This run uses the ASAP7 PDK with modified .lib files. The gates' delay, capacitance and power values were changed, so the results differ from those of the original ASAP7. The other PDK files (.lef, .gds, wire RC) are unchanged.

<file path="src/rtl/cpu_defs.sv">
// Shared fetch-path definitions: reset PC, IM address width, FSM encoding, buffer entry layout.
// No logic; imported by the fetch sequencer and its instruction buffer.
package cpu_defs;
    localparam logic [31:0] RESET_PC_DEFAULT = 32'h0000_3000;
    localparam int          IM_AW            = 10;

    typedef enum logic {
        ST_FETCH  = 1'b0,
        ST_HALTED = 1'b1
    } state_t;

    typedef struct packed {
        logic [31:0] pc;
        logic [31:0] instr;
    } buf_entry_t;
endpackage

</file>
<file path="src/rtl/fetch_buf.sv">
// Two-entry instruction FIFO of {pc, instr}; head is always entry 0.
// Latency: written entry is visible on dout the next cycle.
// Backpressure: push into a full buffer is only taken alongside a pop; flush beats push and pop.
module fetch_buf
    import cpu_defs::*;
(
    input  logic       clk,
    input  logic       reset,
    input  logic       push,
    input  logic       pop,
    input  logic       flush,
    input  buf_entry_t din,
    output buf_entry_t dout,
    output logic [1:0] count
);
    buf_entry_t ent0;
    buf_entry_t ent1;
    logic       do_pop;
    logic       full;

    assign do_pop = pop && (count != 2'd0);
    assign full   = (count == 2'd2);
    assign dout   = ent0;

    always_ff @(posedge clk or posedge reset) begin
        if (reset) begin
            count <= 2'd0;
            ent0  <= '0;
            ent1  <= '0;
        end else if (flush) begin
            count <= 2'd0;
        end else if (push && do_pop) begin
            // Occupancy is unchanged; shift when full so the new entry lands behind the survivor.
            if (full) begin
                ent0 <= ent1;
                ent1 <= din;
            end else begin
                ent0 <= din;
            end
        end else if (push && !full) begin
            if (count == 2'd0) begin
                ent0 <= din;
            end else begin
                ent1 <= din;
            end
            count <= count + 2'd1;
        end else if (do_pop) begin
            ent0  <= ent1;
            count <= count - 2'd1;
        end
    end
endmodule

</file>
<file path="src/rtl/fetch_sequencer.sv">
// Owns the PC, fetches from combinational IM at pc[11:2] and buffers {pc,instr} for decode.
// Latency: instruction fetched in cycle N is on out_* in cycle N+1; redirect target in N+2.
// Backpressure: out_ready low fills the 2-entry buffer, after which the PC holds.
module fetch_sequencer
    import cpu_defs::*;
#(
    parameter logic [31:0] RESET_PC  = RESET_PC_DEFAULT,
    parameter int          BUF_DEPTH = 2
) (
    input  logic             clk,
    input  logic             reset,
    output logic [IM_AW-1:0] im_addr,
    input  logic [31:0]      im_instr,
    output logic             out_valid,
    input  logic             out_ready,
    output logic [31:0]      out_instr,
    output logic [31:0]      out_pc,
    input  logic             redirect_valid,
    input  logic [31:0]      redirect_pc,
    input  logic             halt_req,
    output logic             halted
);
    localparam logic [1:0] DEPTH_L = 2'(BUF_DEPTH);

    state_t      state;
    state_t      state_nxt;
    logic [31:0] pc;
    logic [31:0] redirect_tgt;
    logic [1:0]  count;
    logic        push;
    logic        pop;
    logic        buf_valid;
    buf_entry_t  din;
    buf_entry_t  head;

    assign redirect_tgt = redirect_pc & 32'hFFFF_FFFC;
    assign im_addr      = pc[IM_AW+1:2];
    assign buf_valid    = (count != 2'd0);
    assign pop          = buf_valid && out_ready;
    assign din          = '{pc: pc, instr: im_instr};

    always_ff @(posedge clk or posedge reset) begin
        if (reset) begin
            state <= ST_FETCH;
        end else begin
            state <= state_nxt;
        end
    end

    always_comb begin
        state_nxt = state;
        if (redirect_valid) begin
            state_nxt = ST_FETCH;
        end else if (state == ST_FETCH && halt_req) begin
            state_nxt = ST_HALTED;
        end
    end

    always_comb begin
        push      = (state == ST_FETCH) && !redirect_valid && !halt_req
                    && ((count < DEPTH_L) || pop);
        out_valid = buf_valid;
        out_instr = buf_valid ? head.instr : 32'h0;
        out_pc    = buf_valid ? head.pc    : 32'h0;
        halted    = (state == ST_HALTED) && !buf_valid;
    end

    always_ff @(posedge clk or posedge reset) begin
        if (reset) begin
            pc <= RESET_PC;
        end else if (redirect_valid) begin
            pc <= redirect_tgt;
        end else if (push) begin
            pc <= pc + 32'd4;
        end
    end

    fetch_buf u_fetch_buf (
        .clk   (clk),
        .reset (reset),
        .push  (push),
        .pop   (pop),
        .flush (redirect_valid),
        .din   (din),
        .dout  (head),
        .count (count)
    );
endmodule

</file>
<file path="config.mk">
export PLATFORM = asap7
export DESIGN_NAME = fetch_sequencer
export DESIGN_NICKNAME = d
export VERILOG_FILES = /design/src/rtl/cpu_defs.sv /design/src/rtl/fetch_buf.sv /design/src/rtl/fetch_sequencer.sv
export SDC_FILE = /design/constraint.sdc
export NUM_CORES = 1
export LEC_CHECK = 0
export ABC_AREA = 1
export BC_NLDM_LIB_FILES = /design/modified/asap7sc7p5t_AO_RVT_FF_nldm_211120.lib /design/modified/asap7sc7p5t_INVBUF_RVT_FF_nldm_220122.lib /design/modified/asap7sc7p5t_OA_RVT_FF_nldm_211120.lib /design/modified/asap7sc7p5t_SIMPLE_RVT_FF_nldm_211120.lib /design/modified/asap7sc7p5t_SEQ_RVT_FF_nldm_220123.lib
export BUFFER_PORTS_ARGS = -buffer_cell BUFx2_ASAP7_75t_R
export CORE_UTILIZATION = 30
export CORNER = BC
export CTS_CLUSTER_DIAMETER = 20
export DETAILED_ROUTE_END_ITERATION = 10
export PLACE_DENSITY = 0.58
export SKIP_CTS_REPAIR_TIMING = 1
export SYNTH_ARGS = -nofsm -noshare
export SYNTH_HDL_FRONTEND = slang
export SYNTH_SLANG_ARGS = --single-unit
</file>
<file path="constraint.sdc">
# times in ps, capacitances in fF
create_clock -name clk -period 1070 [get_ports clk]
set_input_delay 0 -clock clk [delete_from_list [all_inputs] [get_ports clk]]
set_output_delay 0 -clock clk [all_outputs]
set_load 2 [all_outputs]
</file>
<file path="asap7_excerpts/config.mk">
# Excerpt of asap7/config.mk
# The design's config.mk overrides what is set with ?=.
export DONT_USE_CELLS          = *x1p*_ASAP7* *xp*_ASAP7*
export DONT_USE_CELLS          += SDF* ICG*
export MIN_ROUTING_LAYER       ?= M2
export MIN_CLK_ROUTING_LAYER   ?= M4
export MAX_ROUTING_LAYER       ?= M7
</file>
<file path="asap7_excerpts/tech.lef">
# Excerpt of asap7/lef/asap7_tech_1x_201209.lef
LAYER M2
  TYPE ROUTING ;
  DIRECTION HORIZONTAL ;
  WIDTH 0.018 ;
  PITCH 0.045 0.036 ;
END M2
LAYER M3
  TYPE ROUTING ;
  DIRECTION VERTICAL ;
  PITCH 0.036 ;
  WIDTH 0.018 ;
END M3
LAYER M4
  TYPE ROUTING ;
  DIRECTION HORIZONTAL ;
  PITCH 0.048 ;
  WIDTH 0.024 ;
END M4
LAYER M5
  TYPE ROUTING ;
  DIRECTION VERTICAL ;
  PITCH 0.048 ;
  WIDTH 0.024 ;
END M5
LAYER M6
  TYPE ROUTING ;
  DIRECTION HORIZONTAL ;
  PITCH 0.064 ;
  WIDTH 0.032 ;
END M6
LAYER M7
  TYPE ROUTING ;
  DIRECTION VERTICAL ;
  PITCH 0.064 ;
  WIDTH 0.032 ;
  TYPE ROUTING ;
  DIRECTION VERTICAL ;
END M7
# Excerpt of asap7/lef/asap7sc7p5t_28_R_1x_220121a.lef
SITE asap7sc7p5t
  CLASS CORE ;
  SIZE 0.054 BY 0.270 ;
END asap7sc7p5t
</file>
<file path="asap7_excerpts/setRC.tcl">
# Excerpt of asap7/setRC.tcl
# Resistance in kohm and capacitance in fF, per um of wire. Final timing uses extracted values instead.
set_layer_rc -layer M2 -resistance 4.62311E-02 -capacitance 1.84542E-01
set_layer_rc -layer M3 -resistance 3.63251E-02 -capacitance 1.53955E-01
set_layer_rc -layer M4 -resistance 2.03083E-02 -capacitance 1.89434E-01
set_layer_rc -layer M5 -resistance 1.93005E-02 -capacitance 1.71593E-01
set_layer_rc -layer M6 -resistance 1.18619E-02 -capacitance 1.76146E-01
set_layer_rc -layer M7 -resistance 1.25311E-02 -capacitance 1.47030E-01
set_wire_rc -signal -resistance 3.23151E-02 -capacitance 1.73323E-01
set_wire_rc -clock -resistance 5.13971E-02 -capacitance 1.44549E-01
</file>
<file path="asap7_excerpts/modified/cells.lib">
/* modified .lib (not the original values) */
/* An excerpt, not the whole library; the values are the modified ones that the flow read. It holds,
   for a selection of cell families, the type with the most instances after synthesis (run 1). Some
   cells of the worst setup path after synthesis (run 1) are included. Some of that path's arcs have
   their delay table, with only the index points near the path's slews and loads. Further tables are
   examples, with their first few index points only. All files have the units and conditions of the
   first. Other cells, attributes and tables are omitted. */
/* /design/modified/asap7sc7p5t_AO_RVT_FF_nldm_211120.lib (modified) */
library (asap7sc7p5t_AO_RVT_FF_nldm_211120) {
  delay_model : table_lookup;
  capacitive_load_unit (1,ff);
  leakage_power_unit : "1pW";
  time_unit : "1ps";
  voltage_unit : "1V";
  nom_voltage : 0.77;
  lu_table_template (delay_template_7x7_x1) {
    variable_1 : input_net_transition;
    variable_2 : total_output_net_capacitance;
  }
  cell (AO21x1_ASAP7_75t_R) {
    area : 0.08748;
    leakage_power () {
      value : 70.533;
    }
    pin (Y) {
      direction : output;
      function : "(A1 * A2) + (B)";
      max_capacitance : 46.08;
      timing () {
        related_pin : "A1";
        timing_sense : positive_unate;
        timing_type : combinational;
        cell_rise (delay_template_7x7_x1) {
          index_1 ("5, 10, 20");
          index_2 ("0.72, 1.44, 2.88");
          values ( \
            "21.0424, 24.9243, 31.8773", \
            "22.5407, 26.4289, 33.3727", \
            "25.0214, 28.9807, 35.9984" \
          );
        }
      }
    }
    pin (A1) {
      direction : input;
      capacitance : 0.638608;
    }
    pin (A2) {
      direction : input;
      capacitance : 0.653198;
    }
    pin (B) {
      direction : input;
      capacitance : 0.653497;
    }
  }
}
/* /design/modified/asap7sc7p5t_INVBUF_RVT_FF_nldm_220122.lib (modified) */
library (asap7sc7p5t_INVBUF_RVT_FF_nldm_211120) {
  lu_table_template (delay_template_7x7_x1) {
    variable_1 : input_net_transition;
    variable_2 : total_output_net_capacitance;
  }
  cell (BUFx2_ASAP7_75t_R) {
    area : 0.0729;
    leakage_power () {
      value : 69.5829;
    }
    pin (Y) {
      direction : output;
      function : "A";
      max_capacitance : 92.16;
      timing () {
        related_pin : "A";
        timing_sense : positive_unate;
        timing_type : combinational;
        cell_rise (delay_template_7x7_x1) {
          index_1 ("5, 10");
          index_2 ("1.44, 2.88, 5.76");
          values ( \
            "17.5812, 20.7497, 26.3683", \
            "19.6938, 22.8542, 28.4761" \
          );
        }
      }
    }
    pin (A) {
      direction : input;
      capacitance : 0.652057;
    }
  }
  cell (INVx1_ASAP7_75t_R) {
    area : 0.04374;
    leakage_power () {
      value : 29.0284;
    }
    pin (Y) {
      direction : output;
      function : "!A";
      max_capacitance : 46.08;
      timing () {
        related_pin : "A";
        timing_sense : negative_unate;
        timing_type : combinational;
        cell_rise (delay_template_7x7_x1) {
          index_1 ("20, 40");
          index_2 ("0.72, 1.44, 2.88");
          values ( \
            "12.5952, 16.7542, 23.3077", \
            "16.7948, 22.31, 31.089" \
          );
        }
      }
    }
    pin (A) {
      direction : input;
      capacitance : 0.738413;
    }
  }
}
/* /design/modified/asap7sc7p5t_OA_RVT_FF_nldm_211120.lib (modified) */
library (asap7sc7p5t_OA_RVT_FF_nldm_211120) {
  lu_table_template (delay_template_7x7_x1) {
    variable_1 : input_net_transition;
    variable_2 : total_output_net_capacitance;
  }
  cell (OAI21x1_ASAP7_75t_R) {
    area : 0.11664;
    leakage_power () {
      value : 108.974;
    }
    pin (Y) {
      direction : output;
      function : "(!A1 * !A2) + (!B)";
      max_capacitance : 46.08;
      timing () {
        related_pin : "A1";
        timing_sense : negative_unate;
        timing_type : combinational;
        cell_rise (delay_template_7x7_x1) {
          index_1 ("5, 10");
          index_2 ("0.72, 1.44, 2.88");
          values ( \
            "12.0461, 15.0733, 20.9303", \
            "14.4246, 17.4043, 23.2792" \
          );
        }
      }
    }
    pin (A1) {
      direction : input;
      capacitance : 1.0905;
    }
    pin (A2) {
      direction : input;
      capacitance : 0.94945;
    }
    pin (B) {
      direction : input;
      capacitance : 1.21342;
    }
  }
}
/* /design/modified/asap7sc7p5t_SIMPLE_RVT_FF_nldm_211120.lib (modified) */
library (asap7sc7p5t_SIMPLE_RVT_FF_nldm_250407) {
  lu_table_template (delay_template_7x7) {
    variable_1 : input_net_transition;
    variable_2 : total_output_net_capacitance;
  }
  power_lut_template (power_template_7x7) {
    variable_1 : input_transition_time;
    variable_2 : total_output_net_capacitance;
  }
  cell (AND2x2_ASAP7_75t_R) {
    area : 0.08748;
    cell_leakage_power : 74.0255;
    leakage_power () {
      value : 74.0255;
    }
    pin (Y) {
      direction : output;
      function : "(A * B)";
      max_capacitance : 92.16;
      timing () {
        related_pin : "A";
        timing_sense : positive_unate;
        timing_type : combinational;
        cell_rise (delay_template_7x7) {
          index_1 ("5, 10, 20");
          index_2 ("1.44, 2.88, 5.76");
          values ( \
            "19.3509, 22.6644, 28.3801", \
            "20.6426, 23.9529, 29.6611", \
            "22.9477, 26.2755, 32.0006" \
          );
        }
      }
    }
    pin (A) {
      direction : input;
      capacitance : 0.486353;
    }
    pin (B) {
      direction : input;
      capacitance : 0.496229;
    }
  }
  cell (NAND2x1_ASAP7_75t_R) {
    area : 0.08748;
    cell_leakage_power : 39.4323;
    leakage_power () {
      value : 39.4323;
    }
    pin (Y) {
      direction : output;
      function : "(!A) + (!B)";
      max_capacitance : 46.08;
      timing () {
        related_pin : "A";
        timing_sense : negative_unate;
        timing_type : combinational;
        cell_rise (delay_template_7x7) {
          index_1 ("40, 80");
          index_2 ("1.44, 2.88, 5.76, 11.52");
          values ( \
            "20.9427, 26.6213, 35.8343, 52.1475", \
            "28.5339, 36.0131, 48.0604, 67.1789" \
          );
        }
      }
      internal_power () {
        related_pin : "B";
        rise_power (power_template_7x7) {
          index_1 ("5, 10");
          index_2 ("0.72, 1.44, 2.88");
          values ( \
            "0.220143, 0.240688, 0.259485", \
            "0.200784, 0.218608, 0.23934" \
          );
        }
      }
    }
    pin (A) {
      direction : input;
      capacitance : 1.01424;
    }
    pin (B) {
      direction : input;
      capacitance : 1.01572;
    }
  }
  cell (NAND3x1_ASAP7_75t_R) {
    area : 0.16038;
    pin (Y) {
      direction : output;
      function : "(!A) + (!B) + (!C)";
      max_capacitance : 46.08;
      timing () {
        related_pin : "B";
        timing_sense : negative_unate;
        timing_type : combinational;
        cell_fall (delay_template_7x7) {
          index_1 ("10, 20, 40, 80");
          index_2 ("0.72, 1.44");
          values ( \
            "7.91005, 9.63786", \
            "9.18349, 11.1866", \
            "10.6961, 13.2586", \
            "11.7358, 15.2195" \
          );
        }
      }
    }
    pin (A) {
      direction : input;
      capacitance : 1.33544;
    }
    pin (B) {
      direction : input;
      capacitance : 1.29904;
    }
    pin (C) {
      direction : input;
      capacitance : 1.25341;
    }
  }
  cell (NOR2x1_ASAP7_75t_R) {
    area : 0.08748;
    cell_leakage_power : 37.6158;
    leakage_power () {
      value : 37.6158;
    }
    pin (Y) {
      direction : output;
      function : "(!A * !B)";
      max_capacitance : 46.08;
      timing () {
        related_pin : "A";
        timing_sense : negative_unate;
        timing_type : combinational;
        cell_fall (delay_template_7x7) {
          index_1 ("20, 40, 80, 160");
          index_2 ("1.44, 2.88, 5.76");
          values ( \
            "18.9266, 24.4817, 34.3759", \
            "24.4582, 31.6776, 43.4529", \
            "31.7895, 41.3211, 56.7703", \
            "41.8, 54.1595, 74.5491" \
          );
        }
      }
      internal_power () {
        related_pin : "B";
        rise_power (power_template_7x7) {
          index_1 ("5, 10, 20");
          index_2 ("0.72, 1.44, 2.88");
          values ( \
            "0.664366, 0.679719, 0.692068", \
            "0.647295, 0.660028, 0.676808", \
            "0.644279, 0.650739, 0.661441" \
          );
        }
      }
    }
    pin (A) {
      direction : input;
      capacitance : 0.958707;
    }
    pin (B) {
      direction : input;
      capacitance : 0.971687;
    }
  }
  cell (OR2x2_ASAP7_75t_R) {
    area : 0.08748;
    cell_leakage_power : 117.479;
    leakage_power () {
      value : 117.479;
    }
    pin (Y) {
      direction : output;
      function : "(A) + (B)";
      max_capacitance : 92.16;
      timing () {
        related_pin : "A";
        timing_sense : positive_unate;
        timing_type : combinational;
        cell_rise (delay_template_7x7) {
          index_1 ("5, 10");
          index_2 ("1.44, 2.88, 5.76");
          values ( \
            "17.2833, 20.1332, 25.1572", \
            "19.1717, 22.0143, 27.0476" \
          );
        }
      }
    }
    pin (A) {
      direction : input;
      capacitance : 0.734872;
    }
    pin (B) {
      direction : input;
      capacitance : 0.732214;
    }
  }
  cell (TIEHIx1_ASAP7_75t_R) {
    area : 0.04374;
    cell_leakage_power : 0.709174;
    leakage_power () {
      value : 0.709174;
    }
    pin (H) {
      direction : output;
      function : "1";
    }
  }
  cell (XOR2x2_ASAP7_75t_R) {
    area : 0.16038;
    cell_leakage_power : 94.632;
    leakage_power () {
      value : 94.632;
    }
    pin (Y) {
      direction : output;
      function : "(A * !B) + (!A * B)";
      max_capacitance : 92.16;
      timing () {
        related_pin : "A";
        timing_sense : non_unate;
        timing_type : combinational;
        cell_rise (delay_template_7x7) {
          index_1 ("5, 10, 20");
          index_2 ("1.44, 2.88, 5.76");
          values ( \
            "33.7981, 37.5807, 44.0198", \
            "35.945, 39.7336, 46.1714", \
            "39.6788, 43.4706, 49.9124" \
          );
        }
      }
    }
    pin (A) {
      direction : input;
      capacitance : 0.85641;
    }
    pin (B) {
      direction : input;
      capacitance : 0.930296;
    }
  }
}
/* /design/modified/asap7sc7p5t_SEQ_RVT_FF_nldm_220123.lib (modified) */
library (asap7sc7p5t_SEQ_RVT_FF_nldm_220123) {
  lu_table_template (delay_template_7x7) {
    variable_1 : input_net_transition;
    variable_2 : total_output_net_capacitance;
  }
  power_lut_template (passive_power_template_7x1) {
    variable_1 : input_transition_time;
  }
  cell (DFFASRHQNx1_ASAP7_75t_R) {
    area : 0.37908;
    leakage_power () {
      value : 177.324;
    }
    pin (QN) {
      direction : output;
      function : "IQN";
      max_capacitance : 46.08;
      timing () {
        related_pin : "CLK";
        timing_sense : non_unate;
        timing_type : rising_edge;
        cell_rise (delay_template_7x7) {
          index_1 ("5, 10");
          index_2 ("1.44, 2.88, 5.76");
          values ( \
            "76.904, 87.9803, 106.368", \
            "79.8019, 90.8835, 109.268" \
          );
        }
      }
    }
    pin (CLK) {
      direction : input;
      capacitance : 0.56353;
      internal_power () {
        when : "(!D * !RESETN * !SETN * !QN)";
        rise_power (passive_power_template_7x1) {
          index_1 ("5, 10, 20");
          values ( \
            "0.264255, 0.260431, 0.256728" \
          );
        }
      }
    }
    pin (D) {
      direction : input;
      capacitance : 0.69824;
    }
    pin (RESETN) {
      direction : input;
      capacitance : 0.899258;
    }
    pin (SETN) {
      direction : input;
      capacitance : 1.3042;
    }
    ff (IQN,IQNN) {
      clear : "!SETN";
      clocked_on : "CLK";
      next_state : "!D";
      preset : "!RESETN";
    }
  }
}
</file>
(results with the modified .lib)
---- After elaboration in Yosys (flattened, before gate mapping) ----
Index checks and enable logic that the tools add are counted.
cells by class
  add/sub/neg operators ................... 3
  multiply operators ...................... 0
  divide/modulo/power cells ............... 0
  $lt $le $gt $ge ......................... 1
  equality and inequality tests ........... 5
  shifts and indexed selects .............. 0
  mux-type cells .......................... 19
  bitwise logic cells ..................... 2
  reduce and logical (&&, ||, !) cells .... 24
operators by type and width
  cell                                                    count
  two-way mux 64 bit                                      9
  two-way mux 32 bit                                      4
  adder 32 x 3 -> 32 bit (second input constant)          1
  logical AND 1 bit                                       9
  two-way mux 2 bit                                       4
  nonzero test 2 bit                                      4
  nonzero test 3 bit                                      2
  logical NOT 1 bit                                       4
  inequality test 2 x 1 -> 1 bit (second input constant)  2
  AND reduction 4 bit                                     1
  inequality test 3 x 2 -> 1 bit (second input constant)  1
  AND reduction 3 bit                                     1
  adder 2 x 1 -> 2 bit (second input constant)            1
  == test 2 bit (second input constant)                   1
  logical NOT 2 bit                                       1
  less-than comparator 2 bit (second input constant)      1
  two-way mux 1 bit                                       2
  inequality test 2 bit (second input constant)           1
  NOT 1 bit                                               2
  AND reduction 2 bit                                     1
  subtractor 2 x 1 -> 2 bit (second input constant)       1
  logical OR 1 bit                                        1
storage, ports and cells
  register bits after elaboration ......... 163
  bits in latches ......................... 0
  memory bits (writable) .................. 0
  memory bits (read-only) ................. 0
  input bits .............................. 69
  output and inout port bits .............. 76
  logic and storage cells ................. 61
  memories ................................ 0

---- Logic depth before layout (Yosys ltp) ----
Gate-level depths: netlist (run 1).
  word-level depth ........................ 8
  gate-level depth with buffers ........... 10
  gate-level depth less buffers ........... 8

---- Cells and area by module ----
From an unflattened synthesis (run 1), not the netlist that was laid out.
unflattened totals
  cells, all modules ...................... 1340
  area total of the unflattened synthesis .. 164.302 um^2
modules (own cells, without submodules)
  module           times used  cells each  area each (um^2)  seq. area each (um^2)
  fetch_buf        1           918         118.127           49.280
  fetch_sequencer  1           422         46.175            11.751

---- Worst setup path after synthesis (run 1) ----
OpenSTA, ideal clock, no wires.
  path type ............................... reg-to-reg
  start point ............................. register pc[2]
  end point ............................... register pc[30]
  setup time .............................. 29.4 ps
  arrival ................................. 312.7 ps
  required time ........................... 1040.6 ps
  path slack .............................. 728.0 ps
  stages on the path, launching flop included .. 9
  path buffers ............................ 0
  period minus slack after synthesis ...... 342.0 ps
  cell sequence ........................... DFFASRHQNx1 -> NOR2x1 -> NAND2x1 -> NOR2x1 -> NAND2x1 -> NOR2x1 -> INVx1 -> NAND3x1 -> NAND2x1
between the ends
  longest elaborated chain between the ends .. 3
ends and longest elaborated chain
  element                 line                   text
  from (decl)             fetch_sequencer.sv:27  logic [31:0] pc;
  from (signal assigned)  fetch_sequencer.sv:72  pc <= redirect_tgt;
  from (signal assigned)  fetch_sequencer.sv:74  pc <= pc + 32'd4;
  adder 32 x 3 -> 32 bit  fetch_sequencer.sv:74
  two-way mux 32 bit      fetch_sequencer.sv:73  end else if (push) begin
  two-way mux 32 bit      fetch_sequencer.sv:71  end else if (redirect_valid) begin
Every way passes these cells. The select of a mux whose other input is x is not followed.
A chain may end at the register's enable or synchronous reset.

---- Worst setup path in the final report (run 1) ----
  start point ............................. register u_fetch_buf.count[0]
  end point ............................... register u_fetch_buf.ent0 (netlist bit u_fetch_buf.dout[51])
between the ends
  longest elaborated chain between the ends .. 7
  elaborated cells between the ends (all ways) .. 17
  those cells by class .................... order compare: 1; eq/ne: 2; mux: 3; reduce/logical: 11
ends and longest elaborated chain
  element                                                                             line             text
  from (decl)                                                                         fetch_buf.sv:14  output logic [1:0] count
  from (signal assigned)                                                              fetch_buf.sv:46  count <= count + 2'd1;
  from (signal assigned)                                                              fetch_buf.sv:49  count <= count - 2'd1;
  parallel branches: the longest is 7 deep, another holds less-than comparator 2 bit  n/a
  to (signal assigned)                                                                fetch_buf.sv:38  ent0 <= din;
  to (signal assigned)                                                                fetch_buf.sv:42  ent0 <= din;
  to (signal assigned)                                                                fetch_buf.sv:48  ent0 <= ent1;
  to (decl)                                                                           fetch_buf.sv:16  buf_entry_t ent0;
Several ways; the timed one is not identified.

---- Use of the excerpt's cells after synthesis (run 1) ----
instances and area
  cell type                      count  total area (um^2)
  NAND2x1                        288    25.194
  INVx1                          166    7.261
  DFFASRHQNx1                    157    59.516
  NOR2x1                         121    10.585
  NAND3x1                        86     13.793
  OAI21x1                        72     8.398
  AO21x1                         66     5.774
  OR2x2                          66     5.774
  AND2x2                         65     5.686
  BUFx2                          61     4.447
  XOR2x2                         4      0.642
  TIEHIx1                        1      0.044
  types not in the excerpt (18)  63     7.582
  total                          1216   154.694

---- Cell delays on the worst setup path before layout (run 1) ----
OpenSTA, ideal clock, no wires.
start of the path
  path type ............................... reg-to-reg
  launch clock arrival .................... 0.0 ps
arcs
  cell type    timing arc  transitions  slew at the input (ps)  output load (fF)  arc delay (ps)
  DFFASRHQNx1  CLK->QN     rise->rise   0.0                     4.13              93.1
  NOR2x1       A->Y        rise->fall   65.7                    3.91              42.9
  NAND2x1      A->Y        fall->rise   51.3                    3.78              32.4
  NOR2x1       B->Y        rise->fall   39.0                    4.50              35.6
  NAND2x1      A->Y        fall->rise   56.9                    5.84              41.3
  NOR2x1       A->Y        rise->fall   52.3                    1.75              28.4
  INVx1        A->Y        fall->rise   32.3                    1.30              19.2
  NAND3x1      B->Y        rise->fall   23.1                    1.02              10.3
  NAND2x1      B->Y        fall->rise   15.1                    0.70              9.5
end of the path
  arrival ................................. 312.7 ps
  required time ........................... 1040.6 ps
  path slack .............................. 728.0 ps

(results with the modified .lib)
==> results of run 1 <==
==> sequential cells by signal, indices dropped and copies added (netlist names) <==
signal / count
pc: 30
state: 1
u_fetch_buf.count: 2
u_fetch_buf.dout: 62
u_fetch_buf.ent1: 62
==> layout make-up <==
| cell class | instances | share of cell area (%) |
|---|---|---|
| timing repair buffer | 482 | 17.6 |
| tap | 166 | 2.38 |
| sequential | 157 | 29.3 |
| clock inverter | 8 | 0.323 |
| multi-input combinational | 807 | 40.1 |
| tie | 159 | 3.43 |
| inverter | 169 | 3.69 |
| clock buffer | 24 | 3.15 |
==> worst register-to-register path: cells and delay by family (launching register included) <==
| family | cells | stage delay (ps) |
|---|---|---|
| flip-flops | 1 | 95 |
| AND/OR/NAND/NOR | 4 | 212 |
| buffers and inverters | 4 | 302 |
| AO/OA/AOI/OAI | 1 | 21 |
==> power breakdown <==
group / switching [mW] / internal [mW] / leakage [nW] / total (mW)
clock: 0.114 / 0.159 / 5.49 / 0.273
combinational: 0.267 / 0.228 / 66.1 / 0.495
sequential: 0.0620 / 0.259 / 16.5 / 0.321
==> through the flow <==
stage / setup slack (ps) / area, um2 / total power [mW] / cells
2_1_floorplan: 298 / 162 / 0.695 / 1373
3_3_place_gp: 484 / 172 / 0.767 / 1609
3_5_place_dp: 483 / 172 / 0.769 / 1609
4_1_cts: 480 / 179 / 1.04 / 1641
5_1_grt: 400 / 203 / 1.14 / 1972
6_report: 407 / 203 / 1.09 / 1972
==> synth_stat cells <==
library cell  number  share of area [%]
TIEHIx1            1              0.028
AND3x1             1              0.057
TIELOx1            1              0.028
OA22x2             1              0.094
OA21x2             1              0.066
AOI22x1           24                2.3
NOR2x2             2               0.19
NOR2x1           121                6.8
INVx3              2              0.094
BUFx3             17               0.96
OAI21x1           72                5.4
AOI211x1           1               0.11
NAND2x1          288                 16
AO21x1            66                3.7
OR2x2             66                3.7
XOR2x2             4               0.41
INVx2              1              0.038
NAND3x1           86                8.9
AOI21x1            2               0.15
AND2x2            65                3.7
OR3x1              4               0.23
BUFx5              1              0.075
INVx1            166                4.7
DFFASRHQNx1      157                 38
BUFx6f             1              0.094
NAND2x2            1              0.094
OAI22x1            1              0.094
NAND3x2            1               0.19
BUFx2             61                2.9
BUFx4f             1              0.075
==> how the worst max path moves through the flow <==
| stage | start | to | slack (ps) | depth (start not counted) |
|---|---|---|---|---|
| after floorplan | reset | pc[12] | 298 | 1 |
| after global placement | u_fetch_buf.count[1] | u_fetch_buf.dout[51] | 484 | 8 |
| after detailed placement | redirect_valid | u_fetch_buf.ent1[13] | 483 | 10 |
| after CTS | state | u_fetch_buf.ent1[13] | 480 | 9 |
| after global routing | u_fetch_buf.count[0] | u_fetch_buf.dout[51] | 400 | 9 |
| final | u_fetch_buf.count[0] | u_fetch_buf.dout[51] | 407 | 9 |
==> cell families (layout without fill, tap and decap cells) <==
group | Yosys count | after routing | synth area share [%]
other | 2 | 159 | 0.0566
AND/OR/NAND/NOR | 635 | 635 | 40.2
XOR/XNOR | 4 | 4 | 0.415
buffers and inverters | 250 | 683 | 8.91
flip-flops | 157 | 157 | 38.5
AO/OA/AOI/OAI | 168 | 168 | 11.9
==> layer usage <==
layer	GRT usage, %	vias up	share of wire (%)
M1	-	4688	-
M3	12.9	480	48
M7	0	-	0
M4	3.00	100	7.3
M2	16.6	6466	42
M6	0	0	0
M5	1.80	0	2.5
==> results by group, run 1 <==
Run status
  – Status: complete, but fails checks
  – Failing checks: hold timing

Detailed routing
  – DR pass1 iterations: 3
  – M2 Wirelength: 1.50 mm
  – Final wirelength: 3.59 mm
  – DR WL/cell: 1.82 um
  – DRC viols: 0
  – Drt initial violations: 164
  – DR vias: 11700
  – Final antenna-violating net count: 0
  – Routed M4 length: 261 um
  – Via density: 5.95
  – DR WL M3: 1.73 mm

Critical path
  – Worst path cell trace: BUFx3, INVx1, NOR2x1, NOR2x2, BUFx6f, BUFx16f, NOR2x1, OAI21x1, NAND2x1
  – Maximum fanout along the worst path: 64
  – Critical R2R Capture: u_fetch_buf.dout[51]
  – Critical path class: flip-flop to flip-flop
  – Max incr delay on CP: 95 ps
  – Reg2reg start: u_fetch_buf.count[0]
  – Reg2Reg Setup Slack: 407 ps
  – CP Launch Type: flip-flop
  – Worst EP required: 1128 ps
  – Slowest-stage cell, CP: DFFASRHQNx1
  – Worst Setup End Kind: flip-flop
  – Worst reg2reg path depth: 9
  – Worst Path Buf+Inv: 4
  – CP dominant cell by count: NOR2x1
  – Worst EP arrival: 721 ps
  – Crit path max-delay family: buffers and inverters

Finish
  – ANT cells: 0
  – Commonest non-fill, non-tap cell in the layout: BUFx2
  – Area of the multi-input gates: 81.4 um2
  – Core Util, Final: 39.9%
  – Fillers: 2599
  – FF+latch area: 59.5 um2
  – Most frequent cells in the layout: BUFx2, NAND2x1, INVx1, DFFASRHQNx1, TIEHIx1
  – Fin nets: 1862
  – Share of post-route cells with drive strength above 1: 36.5%
  – Area growth from synthesis to layout: 31.2%

Die
  – Die area: 610 um2
  – Chip Width: 24.7 um
  – Core Area: 508 um2
  – FP Rows: 83
  – Top Ports: 145
  – Initial Utilization: 30.4%
  – Die H: 24.7 um

Timing
  – Setup violations, final: 0
  – Fmax: 1.51 GHz
  – Worst hold slack: -15.7 ps
  – RSZ-0062 raised after global routing: false
  – Final Max Slew Viols: 0
  – Min Tclk post-route: 663 ps
  – Final setup skew: 16.2 ps
  – Setup TNS: 0 ps
  – Fin. Hold Viols: 25
  – Slew Limit Headroom: 27.7%
  – Worst-Margin Slew: 231 ps
  – Final worst path period share: 61.9%

Yosys
  – Ys Warns: 1
  – Cell variety after synth: 30
  – Post-Syn Area per Cell: 0.127 um2
  – #FFs+latches synth: 157
  – Sequential share of the synthesized area: 38.5%
  – Post-Syn Area: 155 um2
  – Post-Synthesis Cells: 1216

CTS
  – Clk buf depth: 2
  – TritonCTS clock tree: built
  – # H-tree levels: 4
  – Root buf cell: BUFx8
  – Cts bufs inserted: 17
  – CTS Sinks: 157
  – Worst-path clk slew: 16 ps
  – Clock latency on the worst-skew pair: 98 ps

Hold path
  – Worst Min Path Start: redirect_pc[19]
  – Worst Hold Class: input port to flip-flop
  – Hold EP: pc[19]
  – Worst Hold Path Cells: 7

Global route
  – Gr ovfl total: 0
  – Global-route usage over all layers: 6.97%
  – Vias in the first global route: 9835
  – Wire length of the first global-routing pass: 5.33 mm
  – Largest net degree at the start of global routing: 89

Run
  – Max-cap violations: 0

Power and ir drop
  – Leak: 88.0 nW
  – Max VDD drop: 1900 uV
  – Power Density: 5360 nW/um2

Placement
  – GP Congestion: 0.539
  – IO buf count: 140
  – DPL Wire Length: 2.21 mm
No activity file was read; power rests on OpenSTA's default activity.
==> run 2: changes to the inputs <==
==> constraint.sdc (replaced) <==
# times in ps, capacitances in fF
create_clock -name clk -period 630 [get_ports clk]
set_input_delay 0 -clock clk [delete_from_list [all_inputs] [get_ports clk]]
set_output_delay 0 -clock clk [all_outputs]
set_load 2 [all_outputs]
(results with the modified .lib)
==> run 2 against run 1 <==
The flow still finishes with violations (hold timing). Global-route usage decreased by 0.094 points. Combinational power is 69% higher. Sequential power rose by 71%. Count of clock-buffer cells in the layout increased by 3. Critical path type unchanged. Worst setup slack worse by 280 ps. Clock power up 73%.
==> results by group, run 2 (synthesis gave the netlist of run 1 again) <==
Critical path
  – CP dominant cell by count: NAND2x1
  – Worst EP arrival: 561 ps (-159 ps)
  – Crit path max-delay family: simple AND/OR/NAND/NOR gates
  – Maximum fanout along the worst path: 29 (-55%)
  – Worst EP required: 690 ps (-438 ps)
  – Worst Path Buf+Inv: 3 (-1)
  – Worst path cell trace: INVx1, NAND2x1, NAND3x2, OR3x4, NAND2x2, BUFx6f, NAND2x1, NAND2x1, BUFx2
  – Slowest-stage cell, CP: DFFASRHQNx1
  – Max incr delay on CP: 93 ps (-3 ps)
  – Critical path class: flip-flop to flip-flop
  – CP Launch Type: flip-flop
  – Worst Setup End Kind: flip-flop

Detailed routing
  – Final wirelength: 3.61 mm (+0.70%)
  – DRC viols: 0 (unchanged)
  – Drt initial violations: 198 (+21%)
  – Final antenna-violating net count: 0 (unchanged)
  – DR vias: 11800 (+0.76%)
  – DR WL/cell: 1.83 um (+0.39%)
  – Via density: 5.98 (+0.45%)
  – DR pass1 iterations: 3 (unchanged)

Timing
  – Final WS setup: 129 ps (-279 ps)
  – Fmax: 1.99 GHz (+32%)
  – Fin. Hold Viols: 32 (+28%)
  – Final worst path period share: 79.6% (+18 points)
  – RSZ-0062 raised after global routing: false
  – Min Tclk post-route: 501 ps (-161 ps)
  – Final Max Slew Viols: 0 (unchanged)
  – Slew Limit Headroom: 7.91% (-20 points)
  – Worst hold slack: -37.2 ps (-21.5 ps)
  – Setup TNS: 0 ps (unchanged)
  – Setup violations, final: 0 (unchanged)
  – Worst-Margin Slew: 295 ps (+63.5 ps)
  – Final setup skew: 15.2 ps (-1.01 ps)

Placement
  – GP Congestion: 0.546 (+1.3%)
  – IO buf count: 140 (unchanged)
  – Worst Setup Slack post-DPL: 157 ps (-327 ps)
  – DPL Wire Length: 2.30 mm (+3.9%)
  – Dpl cell area: 172 um2 (+0.53%)

Die
  – Die area: 610 um2 (unchanged)
  – FP Rows: 83 (unchanged)
  – Top Ports: 145 (unchanged)
  – Die H: 24.7 um (unchanged)
  – Chip Width: 24.7 um (unchanged)
  – Initial Utilization: 30.4% (unchanged)
  – Core Area: 508 um2 (unchanged)

CTS
  – Clk buf depth: 2 (unchanged)
  – TritonCTS clock tree: built
  – Root buf cell: BUFx8
  – Clock latency on the worst-skew pair: 98 ps (about the same)
  – Cts bufs inserted: 17 (unchanged)
  – CTS Sinks: 157 (unchanged)
  – # H-tree levels: 4 (unchanged)
  – Worst-path clk slew: 15 ps (about the same)

Global route
  – Global-route usage over all layers: 6.87% (-0.094 points)
  – Largest net degree at the start of global routing: 83 (-6.7%)
  – Gr ovfl total: 0 (unchanged)
  – Vias in the first global route: 9791 (-0.45%)
  – Wire length of the first global-routing pass: 5.29 mm (-0.84%)

Finish
  – Most frequent cells in the layout: BUFx2, NAND2x1, INVx1, DFFASRHQNx1, TIEHIx1
  – ANT cells: 0 (unchanged)
  – Area growth from synthesis to layout: 31.8%
  – Commonest non-fill, non-tap cell in the layout: BUFx2
  – Post-route cell area: 204 um2 (+0.44%)
  – Fin nets: 1870 (+0.43%)
  – Share of post-route cells with drive strength above 1: 36.8% (+0.21 points)

Power and ir drop
  – Power Density: 9100 nW/um2 (+70%)
  – Max VDD drop: 3060 uV (+61%)
  – Leak: 88.8 nW (+0.94%)

Run status
  – Failing checks: hold timing
  – Status: complete, but fails checks

Hold path
  – Worst Hold Class: input port to flip-flop

Run
  – Max-cap violations: 0 (unchanged)
## run 2: changes by cell type in the layout (fill, tap and decap cells not counted), sizes merged
cell | previous run | this run
BUF | 506 | 517
INV | 177 | 172
## run 2: worst min-delay path, delay by kind of cell
family	cells	cell delay, ps
buffers and inverters	1	18
and+or+nand+nor	5	61
## run 2: through the flow
stage                     util, %  total power [mW]  instances  hold WS [ps]
after global routing         40.1              1.94       1978         -40.8
after detailed placement     33.9              1.31       1617          11.3
after floorplan                 -              1.18       1373         -6.43
final                        40.1              1.86       1978         -37.2
after global placement       33.9              1.30       1617          11.6
after CTS                    35.3              1.78       1647         -92.2
## run 2: where the power goes
group	switching (mW)	internal, mW
clock network	0.184	0.287
logic	0.451	0.386
registers	0.108	0.440
## run 2: path summary, 6_finish.rpt
check	cells after the start	endpoint	from	slack, ps
max in group asynchronous	9	pc[19]	reset	503
max	9	u_fetch_buf.ent1[13]	u_fetch_buf.count[1]	129
min in group asynchronous	8	pc[12]	reset	13
min	6	u_fetch_buf.count[1]	out_ready	-37
max reg2reg	9	u_fetch_buf.ent1[13]	u_fetch_buf.count[1]	129
min reg2reg	2	u_fetch_buf.dout[42]	u_fetch_buf.dout[42]	85
## run 2: per-layer routing
| metal | up-vias | routed length [um] | global-route usage (%) |
|---|---|---|---|
| M1 | 4703 | - | - |
| M6 | 0 | 0 | 0 |
| M7 | - | 0 | 0 |
| M4 | 88 | 234 | 2.45 |
| M3 | 463 | 1740 | 12.9 |
| M2 | 6569 | 1550 | 16.5 |
| M5 | 0 | 94 | 1.97 |
## run 2: cell type report
class,count,area (um2)
inverter,169,7.52
multi-input combinational,807,81.4
sequential,157,59.5
timing repair buffer,490,36.5
tie,159,6.95
clock buffer,27,6.94
fill,2604,304
tap,166,4.84
clock inverter,3,0.248
==> run 3: changes to the inputs <==
==> constraint.sdc (replaced) <==
# times in ps, capacitances in fF
create_clock -name clk -period 475 [get_ports clk]
set_input_delay 0 -clock clk [delete_from_list [all_inputs] [get_ports clk]]
set_output_delay 0 -clock clk [all_outputs]
set_load 2 [all_outputs]
(results with the modified .lib)
==> run 3 against run 2 <==
The run still ends with hold timing unresolved. Register-to-register slack worse by 100 ps. Global-route usage up 0.058 points. Cell area up 0.22%. Sequential cell count unchanged. Maximum frequency up 12%. Cell count up 0.40%. First-iteration DRC count down 9.6%. Count of clock-buffer cells in the layout down 6.
==> results by group, run 3 (synthesis gave the netlist of run 1 again) <==
Timing
  – Worst-Margin Slew: 229 ps (-65.6 ps)
  – Fmax: 2.24 GHz (+12%)
  – Setup violations, final: 0 (unchanged)
  – Min Tclk post-route: 447 ps (-54.6 ps)
  – Final Max Slew Viols: 0 (unchanged)
  – Setup TNS: 0 ps (unchanged)
  – Final worst path period share: 94.1% (+14 points)
  – Fin. Hold Viols: 34 (+6.3%)
  – Worst hold slack: -33.3 ps (+3.93 ps)
  – RSZ-0062 raised after global routing: false
  – Slew Limit Headroom: 28.4% (+21 points)
  – Final setup skew: 15.2 ps (-0.0155 ps)

Finish
  – FF+latch area: 59.5 um2 (unchanged)
  – Commonest non-fill, non-tap cell in the layout: BUFx2
  – Share of post-route cells with drive strength above 1: 37.0% (+0.28 points)
  – ANT cells: 0 (unchanged)
  – Most frequent cells in the layout: BUFx2, NAND2x1, INVx1, DFFASRHQNx1, TIEHIx1
  – Fillers: 2598 (-0.23%)
  – Area of the multi-input gates: 81.4 um2 (unchanged)
  – Area growth from synthesis to layout: 32.1%
  – Fin nets: 1876 (+0.32%)

Run status
  – Failing checks: hold timing
  – Status: complete, but fails checks

CTS
  – # H-tree levels: 4 (unchanged)
  – Worst-path clk slew: 17 ps (+2 ps)
  – TritonCTS clock tree: built
  – CTS Sinks: 157 (unchanged)
  – Cts bufs inserted: 17 (unchanged)
  – Clock latency on the worst-skew pair: 94 ps (-5 ps)
  – Root buf cell: BUFx8
  – Clk buf depth: 2 (unchanged)

Critical path
  – Maximum fanout along the worst path: 24 (-17%)
  – Worst EP required: 540 ps (-150 ps)
  – Slowest-stage cell, CP: INVx2
  – Max incr delay on CP: 88 ps (-5 ps)
  – Crit path max-delay family: buffers and inverters
  – Worst Setup End Kind: flip-flop
  – Worst EP arrival: 512 ps (-50 ps)
  – Worst path cell trace: INVx1, NOR2x1, NAND3x2, NAND2x1, INVx2, AOI22x1, BUFx2, NAND2x1, BUFx2
  – Worst Path Buf+Inv: 4 (+1)
  – CP Launch Type: flip-flop
  – Critical path class: flip-flop to flip-flop

Power and ir drop
  – Leak: 89.2 nW (+0.37%)
  – Max VDD drop: 4120 uV (+35%)
  – Power Density: 12000 nW/um2 (+32%)

Detailed routing
  – Via density: 5.97 (about the same)
  – DRC viols: 0 (unchanged)
  – Final antenna-violating net count: 0 (unchanged)
  – DR vias: 11900 (+0.30%)
  – Drt initial violations: 179 (-9.6%)
  – DR pass1 iterations: 4 (+1)
  – DR WL/cell: 1.83 um (+0.34%)
  – Final wirelength: 3.64 mm (+0.75%)

Global route
  – Vias in the first global route: 9757 (-0.35%)
  – Wire length of the first global-routing pass: 5.31 mm (+0.45%)
  – Gr ovfl total: 0 (unchanged)
  – Global-route usage over all layers: 6.93% (+0.058 points)
  – Largest net degree at the start of global routing: 75 (-9.6%)

Hold path
  – Worst Hold Class: input port to flip-flop

Die
  – Die H: 24.7 um (unchanged)
  – FP Rows: 83 (unchanged)
  – Initial Utilization: 30.4% (unchanged)
  – Chip Width: 24.7 um (unchanged)
  – Die area: 610 um2 (unchanged)
  – Core Area: 508 um2 (unchanged)
  – Top Ports: 145 (unchanged)

Placement
  – DPL Wire Length: 2.34 mm (+1.6%)
  – IO buf count: 140 (unchanged)
  – GP Congestion: 0.533 (-2.3%)

Run
  – Max-cap violations: 0 (unchanged)
## run 3: final cells by class
type / count / share of cell area (%)
well taps: 166 / 2.37
clock buffers: 21 / 2.95
flip-flops and latches: 157 / 29.1
inverters: 169 / 3.68
repair buffers: 496 / 18.1
clock inverters: 11 / 0.492
tie cells: 159 / 3.40
multi-input cells: 807 / 39.8
## run 3: final timing paths
kind	from	endpoint	slack, ps	cells past startpoint
worst max register to register	state	pc[23]	28	9
worst max-delay path	state	pc[23]	28	9
worst min-delay path	out_ready	u_fetch_buf.count[1]	-33	6
worst min register to register	u_fetch_buf.ent1[12]	u_fetch_buf.dout[12]	77	3
min in group asynchronous	reset	pc[12]	10	8
max in group asynchronous	reset	pc[16]	354	9
## run 3: power by group
part           switching, mW  internal [mW]
logic                  0.602          0.509
clock network          0.269          0.347
registers              0.144          0.582
total                   1.01           1.44
## run 3: worst register-to-register path: stages, from the launching register on
cell         delay, ps
DFFASRHQNx1         88
INVx1               20
NOR2x1              33
NAND3x2             50
NAND2x1             36
INVx2               88
AOI22x1             40
BUFx2               34
NAND2x1              9
BUFx2               20
## run 3: layer usage
layer / routed length (um) / vias to the layer above / global-route usage, %
M3: 1790 / 464 / 12.9
M7: 0 / - / 0
M6: 0 / 0 / 0
M1: - / 4716 / -
M5: 82 / 0 / 1.87
M4: 262 / 86 / 2.56
M2: 1500 / 6593 / 16.8
## run 3: through the flow
step / power (mW) / cells / util (%) / instance area [um2] / setup slack [ps]
3_5_place_dp: 1.73 / 1621 / 34.0 / 173 / 56.8
3_3_place_gp: 1.72 / 1621 / 34.0 / 173 / 58.9
4_1_cts: 2.35 / 1653 / 35.4 / 180 / 48.9
2_1_floorplan: 1.56 / 1373 / - / 162 / 83.7
6_report: 2.45 / 1986 / 40.2 / 204 / 28.2
5_1_grt: 2.56 / 1986 / 40.2 / 204 / 12.6
